<file path="config.mk">
export PLATFORM = asap7
export DESIGN_NAME = timer_ctrl_flat
export DESIGN_NICKNAME = d
export VERILOG_FILES = /design/src/rtl/timer_ctrl_if.sv /design/src/rtl/timer_ctrl.sv /design/src/flat_wrapper.sv
export SDC_FILE = /design/constraint.sdc
export NUM_CORES = 1
export LEC_CHECK = 0
export ABC_AREA = 1
export BUFFER_PORTS_ARGS = -buffer_cell BUFx4_ASAP7_75t_R
export CORE_AREA = 1 1 11.5 15.8
export CORNER = TC
export CTS_CLUSTER_SIZE = 24
export DETAILED_ROUTE_END_ITERATION = 16
export DIE_AREA = 0 0 12.5 16.8
export PLACE_DENSITY_LB_ADDON = 0.08
export SYNTH_ARGS = -nofsm -noshare
export SYNTH_HDL_FRONTEND = slang
export SYNTH_SLANG_ARGS = --single-unit
</file>
<file path="constraint.sdc">
# times in ps, capacitances in fF
create_clock -name clk -period 500 [get_ports clk]
set_clock_uncertainty 20 [all_clocks]
set_input_delay 150 -clock clk [delete_from_list [all_inputs] [get_ports clk]]
set_output_delay 150 -clock clk [all_outputs]
set_load 5 [all_outputs]
</file>
<file path="src/rtl/timer_ctrl_if.sv">
// timer_ctrl_if: configuration / control / status bundle for timer_ctrl.
// The master (control processor) drives config and start/stop; the slave
// (timer_ctrl) returns the handshake ready, run status, tick and count.
// Optional macro TIMER_CTRL_PAUSE_EN adds the pause input.
interface timer_ctrl_if #(
    parameter int N = 16,
    parameter int C = 8
);
    logic         cfg_valid;
    logic         cfg_ready;
    logic [N-1:0] cfg_period;
    logic [C-1:0] cfg_repeat;
    logic         cfg_periodic;
    logic         start;
    logic         stop;
`ifdef TIMER_CTRL_PAUSE_EN
    logic         pause;
`endif
    logic         busy;
    logic         tick;
    logic         done;
    logic [N-1:0] count;

    modport master (
        output cfg_valid, cfg_period, cfg_repeat, cfg_periodic, start, stop,
`ifdef TIMER_CTRL_PAUSE_EN
        output pause,
`endif
        input  cfg_ready, busy, tick, done, count
    );

    modport slave (
        input  cfg_valid, cfg_period, cfg_repeat, cfg_periodic, start, stop,
`ifdef TIMER_CTRL_PAUSE_EN
        input  pause,
`endif
        output cfg_ready, busy, tick, done, count
    );
endinterface

</file>
<file path="src/rtl/timer_ctrl.sv">
// timer_ctrl: run-time programmable period/tick sequencer.
// Holds a period P and repeat count R; on start it counts 0..Pe-1 and emits
// a one-cycle tick at each wrap, either R times (one-shot, then a done
// pulse) or until stopped (periodic). A zero period or repeat is treated
// as 1. Config is accepted in any state except RUN.
// Optional macro TIMER_CTRL_PAUSE_EN adds a pause input that freezes the
// counters and masks tick while running.
module timer_ctrl #(
    parameter int N = 16,
    parameter int C = 8
) (
    input  logic        clk,
    input  logic        rst,
    timer_ctrl_if.slave bus
);
    typedef enum logic [1:0] {
        IDLE  = 2'd0,
        ARMED = 2'd1,
        RUN   = 2'd2,
        DONE  = 2'd3
    } state_t;

    localparam logic [N-1:0] ONE_N = {{(N-1){1'b0}}, 1'b1};
    localparam logic [C-1:0] ONE_C = {{(C-1){1'b0}}, 1'b1};

    state_t       state_q, state_d;
    logic [N-1:0] period_q, period_d;
    logic [C-1:0] repeat_q, repeat_d;
    logic         periodic_q, periodic_d;
    logic [N-1:0] counter_q, counter_d;
    logic [C-1:0] remaining_q, remaining_d;

    logic         tick_q, busy_q, done_q, cfg_ready_q;
    logic         tick_d;
    logic [N-1:0] last_q;
    logic [N-1:0] last_d;
    logic         cfg_accept;
    logic         pause_w;

`ifdef TIMER_CTRL_PAUSE_EN
    assign pause_w = bus.pause;
`else
    assign pause_w = 1'b0;
`endif

    // Terminal count Pe-1 for the current and the about-to-be-loaded period
    // (period 0 behaves as period 1, so its terminal count is 0).
    assign last_q = (period_q == '0) ? '0 : period_q - ONE_N;
    assign last_d = (period_d == '0) ? '0 : period_d - ONE_N;

    assign cfg_accept = bus.cfg_valid && (state_q != RUN);

    // Next-state logic: config wins over start, stop wins over counting.
    always_comb begin
        state_d     = state_q;
        period_d    = period_q;
        repeat_d    = repeat_q;
        periodic_d  = periodic_q;
        counter_d   = counter_q;
        remaining_d = remaining_q;

        case (state_q)
            IDLE, DONE: begin
                if (state_q == DONE) begin
                    state_d = ARMED;
                end
                if (cfg_accept) begin
                    period_d   = bus.cfg_period;
                    repeat_d   = bus.cfg_repeat;
                    periodic_d = bus.cfg_periodic;
                    counter_d  = '0;
                    state_d    = ARMED;
                end
            end
            ARMED: begin
                if (cfg_accept) begin
                    period_d   = bus.cfg_period;
                    repeat_d   = bus.cfg_repeat;
                    periodic_d = bus.cfg_periodic;
                    counter_d  = '0;
                end else if (bus.start) begin
                    state_d     = RUN;
                    counter_d   = '0;
                    remaining_d = (repeat_q == '0) ? ONE_C : repeat_q;
                end
            end
            RUN: begin
                if (bus.stop) begin
                    state_d   = ARMED;
                    counter_d = '0;
                end else if (!pause_w) begin
                    if (counter_q == last_q) begin
                        counter_d = '0;
                        if (!periodic_q) begin
                            remaining_d = remaining_q - ONE_C;
                            if (remaining_q == ONE_C) begin
                                state_d = DONE;
                            end
                        end
                    end else begin
                        counter_d = counter_q + ONE_N;
                    end
                end
            end
            default: state_d = IDLE;
        endcase
    end

    // Tick is pre-decoded from next state so the output is a flop.
    assign tick_d = (state_d == RUN) && (counter_d == last_d);

    // State, configuration and registered status outputs.
    always_ff @(posedge clk or posedge rst) begin
        if (rst) begin
            state_q     <= IDLE;
            period_q    <= '0;
            repeat_q    <= '0;
            periodic_q  <= 1'b0;
            counter_q   <= '0;
            remaining_q <= '0;
            tick_q      <= 1'b0;
            busy_q      <= 1'b0;
            done_q      <= 1'b0;
            cfg_ready_q <= 1'b1;
        end else begin
            state_q     <= state_d;
            period_q    <= period_d;
            repeat_q    <= repeat_d;
            periodic_q  <= periodic_d;
            counter_q   <= counter_d;
            remaining_q <= remaining_d;
            tick_q      <= tick_d;
            busy_q      <= (state_d == RUN);
            done_q      <= (state_d == DONE);
            cfg_ready_q <= (state_d != RUN);
        end
    end

    // A paused run must not tick; this mask is the only input-to-output path.
    assign bus.tick      = tick_q & ~pause_w;
    assign bus.busy      = busy_q;
    assign bus.done      = done_q;
    assign bus.cfg_ready = cfg_ready_q;
    assign bus.count     = counter_q;
endmodule

</file>
<file path="src/flat_wrapper.sv">
// flat-port wrapper written by rule: the top's interface ports become plain ports
module timer_ctrl_flat 
#(
    parameter int N = 16,
    parameter int C = 8
)
  (clk, rst, bus_cfg_valid, bus_cfg_period, bus_cfg_repeat, bus_cfg_periodic, bus_start, bus_stop, bus_cfg_ready, bus_busy, bus_tick, bus_done, bus_count);
  timer_ctrl_if #(.N(N), .C(C)) bus_i ();
  input  logic clk;
  input  logic rst;
  input wire logic [$bits(bus_i.cfg_valid)-1:0] bus_cfg_valid;
  input wire logic [$bits(bus_i.cfg_period)-1:0] bus_cfg_period;
  input wire logic [$bits(bus_i.cfg_repeat)-1:0] bus_cfg_repeat;
  input wire logic [$bits(bus_i.cfg_periodic)-1:0] bus_cfg_periodic;
  input wire logic [$bits(bus_i.start)-1:0] bus_start;
  input wire logic [$bits(bus_i.stop)-1:0] bus_stop;
  output wire logic [$bits(bus_i.cfg_ready)-1:0] bus_cfg_ready;
  output wire logic [$bits(bus_i.busy)-1:0] bus_busy;
  output wire logic [$bits(bus_i.tick)-1:0] bus_tick;
  output wire logic [$bits(bus_i.done)-1:0] bus_done;
  output wire logic [$bits(bus_i.count)-1:0] bus_count;
  assign bus_i.cfg_valid = bus_cfg_valid;
  assign bus_i.cfg_period = bus_cfg_period;
  assign bus_i.cfg_repeat = bus_cfg_repeat;
  assign bus_i.cfg_periodic = bus_cfg_periodic;
  assign bus_i.start = bus_start;
  assign bus_i.stop = bus_stop;
  assign bus_cfg_ready = bus_i.cfg_ready;
  assign bus_busy = bus_i.busy;
  assign bus_tick = bus_i.tick;
  assign bus_done = bus_i.done;
  assign bus_count = bus_i.count;
  timer_ctrl #(.N(N), .C(C)) u_core (.clk(clk), .rst(rst), .bus(bus_i));
endmodule
</file>
### Yosys cells after proc, flatten, opt, wreduce, memory -nomap -nowiden

Index checks and enable logic that the tools add are counted.

* add/sub/neg operators: 4
* multiply operators: 0
* div/mod/pow operators: 0
* order comparisons: 0
* equal/unequal tests: 15
* shift-type cells: 0
* muxes and demuxes: 26
* bitwise operators: 0
* reductions and logical operators: 11

Operator list (count)
* $mux 16: 9
* $mux 8: 6
* $pmux 16 s3: 1
* $eq 16x16->1: 2
* $logic_not 16->1: 2
* $sub 16x1->16 const B: 2
* $add 16x1->16 const B: 1
* $mux 2: 8
* $pmux 8 s2: 1
* $ne 2x2->1 const B: 6
* $eq 2x2->1 const B: 4
* $eq 8x1->1 const B: 1
* $logic_not 8->1: 1
* $sub 8x1->8 const B: 1
* $pmux 2 s3: 1
* $reduce_and 6->1: 1
* $reduce_or 3->1: 1
* $eq 2x1->1 const B: 1
* $logic_and 1x1->1: 2
* $logic_not 2->1: 1
* $ne 2x1->1 const B: 1
* $reduce_and 2->1: 1
* $reduce_bool 2->1: 1
* $reduce_or 2->1: 1

* register bits after elaboration: 55
* bits in latches: 0
* RAM bits: 0
* memory bits (read-only): 0
* input port bits: 30
* output and inout port bits: 20
* word-level logic and storage cells: 66
* memories: 0

### Depth between registers and ports, before layout

Gate-level depths: netlist of the first run.

* depth after elaboration: 8
* depth in mapped cells: 20
* depth with buffers taken out: 19

### Least setup slack after synthesis of the first run

No wires, ideal clock.

* path type: input-to-reg
* from: input port bus_cfg_valid
* to: register u_core.tick_q
* library setup time: 23.1 ps
* arrival time: 500.7 ps
* required time: 456.9 ps
* slack: -43.8 ps
* stages on the path: 18
* path buffers: 2
* cells stage by stage: INVx1 AOI21x1 BUFx4f NAND2x1 NAND2x1 NOR2x1 NAND2x1 NOR3x1 NAND3x2 NOR3x2 BUFx6f AOI21x1 AOI21x1 NOR2x1 NAND2x1 NOR2x1 NAND2x1 NOR3x1

* word-level cells in the longest chain between the ends: 7
* elaborated cells on any way between the ends: 15
* those cells by class: add/sub: 1; eq/ne: 2; mux: 9; reduce/logical: 3

Ends and longest elaborated chain
* from (decl): line flat_wrapper.sv:11 `input wire logic [$bits(bus_i.cfg_valid)-1:0] bus_cfg_valid;`
* $logic_and 1x1->1 *: line timer_ctrl.sv:51 `assign cfg_accept = bus.cfg_valid && (state_q != RUN);`
* $mux 16 *: line timer_ctrl.sv:67, timer_ctrl.sv:76
* $mux 16 *
* net u_core.period_d[3]: line timer_ctrl.sv:27 `logic [N-1:0] period_q, period_d;`
* $sub 16x1->16 or $logic_not 16->1 (tied branches): line timer_ctrl.sv:49 `assign last_d = (period_d == '0) ? '0 : period_d - ONE_N;`
* $mux 16 *: line timer_ctrl.sv:49
* $eq 16x16->1 *: line timer_ctrl.sv:110 `assign tick_d = (state_d == RUN) && (counter_d == last_d);`
* $logic_and 1x1->1 *: line timer_ctrl.sv:110
* net u_core.tick_d: line timer_ctrl.sv:34 `logic tick_d;`
* to (signal assigned): line timer_ctrl.sv:132 `tick_q <= tick_d;`
* to (decl): line timer_ctrl.sv:33 `logic tick_q, busy_q, done_q, cfg_ready_q;`

Mark *: on every way through the listed nets, which the timed path passes. The rest lies on a longest branch.
A chain may end at the register's enable or synchronous reset.

### Worst setup path in the final report of the first run

* from: register u_core.period_q[3]
* to: register u_core.tick_q

* word-level cells in the longest chain between the ends: 8
* elaborated cells on any way between the ends: 18
* those cells by class: add/sub: 2; eq/ne: 3; mux: 10; reduce/logical: 3

Ends and longest elaborated chain
* from (decl): line timer_ctrl.sv:27
* from (signal assigned): line timer_ctrl.sv:127 `period_q <= period_d;`
* $sub 16x1->16 or $logic_not 16->1 (tied branches): line timer_ctrl.sv:48 `assign last_q = (period_q == '0) ? '0 : period_q - ONE_N;`
* $mux 16 *: line timer_ctrl.sv:48
* $eq 16x16->1 *: line timer_ctrl.sv:92 `if (counter_q == last_q) begin`
* $mux 16 *: line timer_ctrl.sv:92
* $mux 16 *: line timer_ctrl.sv:88 `if (bus.stop) begin`
* $pmux 16 s3 *: line timer_ctrl.sv:62 `case (state_q)`
* net u_core.counter_d[6]: line timer_ctrl.sv:30 `logic [N-1:0] counter_q, counter_d;`
* $eq 16x16->1 *: line timer_ctrl.sv:110
* $logic_and 1x1->1 *: line timer_ctrl.sv:110
* net u_core.tick_d: line timer_ctrl.sv:34

Marks and branches as above.

==> results of run 1 <==
==> power breakdown <==
part           internal (uW)  total, uW  switching, uW  leakage (uW)
logic                    124        266            142        0.0706
registers                118        140           22.0       0.00890
clock network           21.2       63.0           41.8      0.000742
total                    263        468            205        0.0803
==> final cells by class <==
cell class	count	share of cell area, %
multi-input cells	514	54.6
flip-flops and latches	55	20.1
repair buffers	147	14.0
inverters	121	5.28
well taps	108	3.04
tie cells	55	2.32
clock buffers	6	0.563
clock inverters	1	0.0704
==> cell usage in the layout, fill, tap and decap left out <==
| master | count |
|---|---|
| AND2x2 | 16 |
| AND2x4 | 1 |
| AND3x1 | 22 |
| AND4x1 | 3 |
| AND5x1 | 1 |
| AO21x1 | 34 |
| AOI211x1 | 2 |
| AOI21x1 | 39 |
| AOI22x1 | 3 |
| BUFx2 | 2 |
| BUFx3 | 80 |
| BUFx4 | 54 |
| BUFx4f | 1 |
| BUFx6f | 16 |
| DFFASRHQNx1 | 55 |
| INVx1 | 115 |
| INVx2 | 5 |
| INVx3 | 1 |
| INVx8 | 1 |
| NAND2x1 | 131 |
| NAND2x2 | 23 |
| NAND3x1 | 17 |
| NAND3x2 | 3 |
| NOR2x1 | 78 |
| NOR2x2 | 9 |
| NOR3x1 | 15 |
| NOR3x2 | 1 |
| OA211x2 | 2 |
| OA21x2 | 12 |
| OAI21x1 | 51 |
| OR3x1 | 7 |
| OR5x1 | 1 |
| TIEHIx1 | 55 |
| XNOR2x2 | 4 |
| XOR2x1 | 2 |
| XOR2x2 | 37 |
==> per-stage QoR <==
step	area (um^2)	cells	total power [uW]
after floorplan	87.0	765	348
after global placement	99.9	977	395
after detailed placement	99.9	977	398
after CTS	101	992	463
after global routing	104	1007	484
final	104	1007	468
==> worst max-delay path, delay by kind of cell, from the launching register on <==
| family | cells | cell delay (ps) |
|---|---|---|
| AND/OR/NAND/NOR | 11 | 206 |
| flip-flops | 1 | 85 |
| XOR/XNOR | 2 | 79 |
| buffers and inverters | 1 | 25 |
| AO/OA/AOI/OAI | 2 | 54 |
==> per-layer routing <==
metal | wire length, um | vias to the layer above
M7 | 0 | -
M4 | 105 | 40
M5 | 53 | 0
M2 | 608 | 3453
M6 | 0 | 0
M3 | 1150 | 245
M1 | - | 2530
==> final timing paths <==
kind,slack (ps),start,end,cells past startpoint
hold / removal,60,u_core.repeat_q[0]$_DFFE_PP0P_,u_core.repeat_q[0]$_DFFE_PP0P_,2
max in group asynchronous,255,rst,u_core.period_q[14]$_DFF_PP0_,3
min in group asynchronous,101,rst,u_core.repeat_q[2]$_DFFE_PP0P_,2
setup / recovery,7,u_core.period_q[3]$_DFF_PP0_,u_core.tick_q$_DFF_PP0_,16
hold reg to reg,60,u_core.repeat_q[0]$_DFFE_PP0P_,u_core.repeat_q[0]$_DFFE_PP0P_,2
setup reg to reg,7,u_core.period_q[3]$_DFF_PP0_,u_core.tick_q$_DFF_PP0_,16
==> synthesized netlist by cell type <==
cell type and count:
OAI21x1 51, TIEHIx1 1, INVx1 117, OR5x1 1, NOR3x1 15, AND3x1 22, NAND2x1 141, AOI211x1 2
BUFx4f 4, INVx2 4, AND4x1 3, BUFx5 1, NOR2x2 9, AND5x1 1, NOR3x2 1, AOI21x1 39
OR3x1 7, XOR2x1 2, BUFx2 9, AO21x1 34, BUFx6f 2, OA211x2 2, AOI22x1 3, DFFASRHQNx1 55
BUFx3 4, NAND3x2 2, XOR2x2 37, NOR2x1 78, OA21x2 12, AND2x2 17, NAND3x1 18, XNOR2x2 4
NAND2x2 13
==> state kept, by name, indices dropped and copies added, names as in the netlist <==
| name | cells |
|---|---|
| u_core.bus.count | 16 |
| u_core.period_q | 16 |
| u_core.remaining_q | 8 |
| u_core.repeat_q | 8 |
| u_core.state_q | 2 |
| u_core.bus.busy | 1 |
| u_core.bus.cfg_ready | 1 |
| u_core.bus.done | 1 |
| u_core.periodic_q | 1 |
| u_core.tick_q | 1 |
==> kinds of logic (layout without fill, tap and decap cells) <==
family | Yosys count | after routing | share of synthesized area [%]
AOI/OAI and AO/OA | 143 | 143 | 18.7
xor gates and xnor gates | 43 | 43 | 8.26
buffers and inverters | 141 | 275 | 8.62
DFF | 55 | 55 | 24.9
other | 1 | 55 | 0.0522
and+or+nand+nor | 328 | 328 | 39.5
==> what timing repair did <==
item	in CTS	in global routing
gates resized for setup	0	12
pin swaps	1	20
endpoints found under the setup margin	9	8
gates cloned	0	1
setup buffers	8	14
endpoints found under the hold margin	0	0
==> out/results.ini, run 1 <==
[run_status]
status=finished, final reports clean

[clock_tree]
clockBufferDepth=2
cts_tree=built
cts_root_buffer=BUFx4
cts_made_buffers=5
cts.clk_slew.worst_paths_ps=31
htree_levels=2
ctsHoldBuffers=0
clock_sinks=55
clock_latency_ps=60

[timing]
layout_worst_path_cycle_share_pct=98.6
worst_pin_slew_ps=170
period_minus_slack_ps=493
finalSetupTns_ps=0
holdWs_ps=60.3
relSlewSlack_pct=46.9
slew_violations=0
fmax_mhz=2030
setup_viol_count_final=0
layout_setup_ws_ps=6.94
rsz0062_at_grt=yes
hold_violations=0

[critical_path]
crit_chain=NAND2x2 > NOR2x2 > NAND2x2 > NOR2x2 > BUFx6f > AO21x1 > XOR2x2 > NOR2x1 > AND2x2 > NAND2x2 > OAI21x1 > NAND2x2 > XNOR2x2 > NOR3x1 > NAND2x1 > NOR3x1
cp-end-kind=register
max_stage_delay_ps=85
cp.arrival_ps=516
critPathMaxFanout=7
worstPathRequired_ps=523
critPathSlowestCell=DFFASRHQNx1
worstSetupPathType=register to register
cp_common_cell=NAND2x2
startpoint_type=register

[floorplan]
die_h_um=16.8
io_pins=50
initial_core_util_pct=55.2
core_um2=152
row_count=54
chipWidth_um=12.5
die-area_um2=210

[global_routing]
grt_pass1_vias=6038
top_usage_layer=M3
grt_use_total_pct=11.4
grt_remaining_overflow=0
gr-usage-m3_pct=27.8
grt_pass1_wl_mm=3.00
grt_max_degree=34
grt_use_m2_pct=22.2
gr-usage-m4_pct=1.52

[placed_design]
gp_congestion=0.579
place_hpwl_mm=1.65
dp_slack_ps=-54.2
portBuffers=49

[synthesis]
syn-cell-area_um2=83.9
synth_top_area_cell=DFFASRHQNx1
synth_top_area_share_pct=24.9
seq_area_frac_synth_pct=24.9
synth-seq-cells=55
synth_cells=711
synth_area_per_cell_um2=0.118
synth_cell_types=33
netlist_top_cells_area=DFFASRHQNx1, NAND2x1, NOR2x1
synth_warnings=1

[power]
pwr_density_cell_mw_per_mm2=4520
leakage_uw=0.0803
ir_drop_v=0.00161

[finish]
synthToLayoutAreaGrowth_pct=23.5
drive_gt1_share_pct=29.8
final_nets=929
diodes=0
multiInputGateArea_um2=56.5
nFillCells=883
ff_latch_area_um2=20.8
fin_util_pct=68.2

[drt]
via_count=6268
drc=0
antenna_left=0
routed_wl_mm=1.92
routedWlPerCell_um=1.90
via_per_inst=6.22
drtIter0Drc=87
drt-pass1-iter-count=4

[job]
drv_cap=0

[hold_path]
min_path_type=register to register

(Power assumes the default switching activity.)
==> inputs of run 2 (changes only) <==
Settings changed: CELL_PAD_IN_SITES_DETAIL_PLACEMENT set to 1, CELL_PAD_IN_SITES_GLOBAL_PLACEMENT set to 1, CORE_AREA 1 1 11.5 15.8 to 1 1 12.8 17.7, DIE_AREA 0 0 12.5 16.8 to 0 0 13.8 18.7.
==> run 2 against run 1 <==
  * Setup slack got worse by 2.9 ps
  * Critical path type is now input port to register
  * Total power rose by 1.3%
  * Fmax fell by 0.59%
  * Highest routed layer unchanged
  * Global-route usage fell by 1.0 points
  * Sequential cell count did not move
  * Sequential share of layout area fell by 0.20 points
  * Non-clock buffer count rose by 9
  * Die area rose by 23%
  * Design area rose by 1.0%
  * First-iteration DRC count fell by 8.0%
  * Register-to-register slack got worse by 3 ps
==> out/results.ini, run 2 (same netlist as run 1, synthesis figures left out) <==
[floorplan]
initial_core_util_pct=43.3  ; -12 points
row_count=61  ; +13%
core_um2=194  ; +28%
io_pins=50  ; unchanged
chipWidth_um=13.8  ; +10%
die-area_um2=258  ; +23%
die_h_um=18.7  ; +11%

[finish]
synthToLayoutAreaGrowth_pct=24.7
layout_common_cells=NAND2x1, INVx1, BUFx3
diodes=0  ; unchanged
final_cell_count_no_fill=1033  ; +2.6%
final_nets=940  ; +1.2%
design_area_um2=105  ; +1.0%
drive_gt1_share_pct=30.4  ; +0.60 points
final_common_cell=NAND2x1
nFillCells=1501  ; +70%

[critical_path]
reg2reg_slack_ps=4  ; -3 ps
cp-end-kind=register
critPathMaxFanout=11  ; +4
rr_worst_depth=18  ; +2
startpoint_type=input port
cp.arrival_ps=531  ; +15 ps
worstPathRequired_ps=535  ; +12 ps
worstSetupPathType=input port to register
r2r_start=u_core.period_q[1]$_DFF_PP0_
r2r_end=u_core.tick_q$_DFF_PP0_

[global_routing]
grt_pass1_vias=6299  ; +4.3%
grt_max_degree=25  ; -26%
grt_pass1_wl_mm=3.33  ; +11%
grt_use_total_pct=10.3  ; -1.0 points
grt_remaining_overflow=0  ; unchanged

[timing]
period_minus_slack_ps=496  ; +2.93 ps
relSlewSlack_pct=66.8  ; +20 points
finalSetupTns_ps=0  ; unchanged
fmax_mhz=2020  ; -0.59%
worst_pin_slew_ps=106  ; -63.7 ps
layout_setup_ws_ps=4.02  ; -2.93 ps
slew_violations=0  ; unchanged
hold_violations=0  ; unchanged
setup_viol_count_final=0  ; unchanged
layout_worst_path_cycle_share_pct=99.2  ; +0.59 points
rsz0062_at_grt=yes

[drt]
via_per_inst=6.18  ; -0.76%
m3_length_mm=1.25  ; +8.8%
via_count=6381  ; +1.8%
routed_wl_mm=2.18  ; +14%
drt-m2-wl_um=784  ; +29%
routedWlPerCell_um=2.11  ; +11%
drc=0  ; unchanged
m4_length_um=87  ; -17%
drt-pass1-iter-count=3  ; -1
drtIter0Drc=80  ; -8.0%
antenna_left=0  ; unchanged

[clock_tree]
cts.clk_slew.worst_paths_ps=33  ; +3 ps
cts_made_buffers=5  ; unchanged
cts_tree=built
cts_root_buffer=BUFx4
clock_latency_ps=63  ; +3 ps
clock_sinks=55  ; unchanged
clockBufferDepth=2  ; unchanged
htree_levels=2  ; unchanged

[power]
pwr_density_cell_mw_per_mm2=4540  ; +0.32%
p_int_uw=264  ; +0.47%
pwr-share-seq_pct=29.3  ; -0.5 points
switchingPower_uw=210  ; +2.4%
ir_drop_v=0.00191  ; +19%
pwr-share-clk_pct=14.5  ; +1.1 points
pwr-share-comb_pct=56.2  ; -0.6 points
swShare_pct=44.3  ; +0.47 points
leakage_uw=0.0808  ; +0.71%

[placed_design]
place_hpwl_mm=1.87  ; +14%
dp_slack_ps=-63.0  ; -8.83 ps
portBuffers=49  ; unchanged
placed_cell_area_um2=101  ; +1.0%
gp_congestion=0.552  ; -4.6%
place_inst=1000  ; +2.4%

[hold_path]
hold_start=u_core.repeat_q[5]$_DFFE_PP0P_
min_path_type=register to register
whs_endpoint=u_core.remaining_q[5]$_DFFE_PP0P_
min_delay_path_depth=2  ; unchanged

[job]
drv_cap=0  ; unchanged

[run_status]
status=finished, final reports clean

## run 2: worst max-delay path: stages
cell and delay, ps:
BUFx4 27, INVx8 8, AOI21x1 30, BUFx6f 35
NAND2x1 13, NAND2x1 16, NOR2x1 19, NAND2x1 19
NOR3x1 23, NAND3x2 27, NOR3x2 23, NAND2x2 27
NAND2x1 18, BUFx3 22, NAND3x1 13, AOI21x1 13
NAND3x1 21, NOR3x1 18
## run 2: per-layer routing
layer  up-vias  GRT usage, %  part of all wire, %
M7           -             0                    0
M6           0             0                    0
M5           0          2.45                  2.5
M4          39          1.33                  4.0
M3         203          25.0                   57
M2        3583          20.7                   36
M1        2556             -                    -
## run 2: how the worst max path moves through the flow
stage                         endpoint  cells past startpoint                    startpoint
2_1_floorplan  u_core.tick_q$_DFF_PP0_                     18                 bus_cfg_valid
3_3_place_gp   u_core.tick_q$_DFF_PP0_                     17                 bus_cfg_valid
3_5_place_dp   u_core.tick_q$_DFF_PP0_                     17                 bus_cfg_valid
4_1_cts        u_core.tick_q$_DFF_PP0_                     17  u_core.period_q[1]$_DFF_PP0_
5_1_grt        u_core.tick_q$_DFF_PP0_                     19  u_core.period_q[1]$_DFF_PP0_
6_report       u_core.tick_q$_DFF_PP0_                     18                 bus_cfg_valid
## run 2: metrics by stage
step	hold WS, ps	util [%]	total power [uW]
after floorplan	57.1	-	348
after global placement	62.8	52.0	396
after detailed placement	62.6	52.0	401
after CTS	59.5	52.6	469
after global routing	63.2	53.9	493
final	59.4	53.9	475
## run 2: layout make-up
cell class              count  area (um^2)  area share [%]
clock buffers               6        0.583           0.558
clock inverters             2        0.394           0.376
inverters                 121         5.47            5.23
multi-input cells         516         56.5            54.0
flip-flops and latches     55         20.8            19.9
well taps                 122         3.56            3.40
tie cells                  55         2.41            2.30
repair buffers            156         14.9            14.2
## run 2: power by group through the flow
stage | Sequential (uW) | Combinational (uW) | Clock, uW
2_1_floorplan | 142 | 206 | 0
3_3_place_gp | 142 | 254 | 0
3_5_place_dp | 143 | 258 | 0
4_1_cts | 140 | 260 | 69.6
5_1_grt | 141 | 279 | 73.3
6_report | 139 | 267 | 68.8
## run 2: timing repair
item	in CTS	in global routing
cloned	0	2
hold buffers	0	0
pin swaps	3	16
resized for setup	1	9
setup buffers	2	21
setup endpoints to repair	2	9
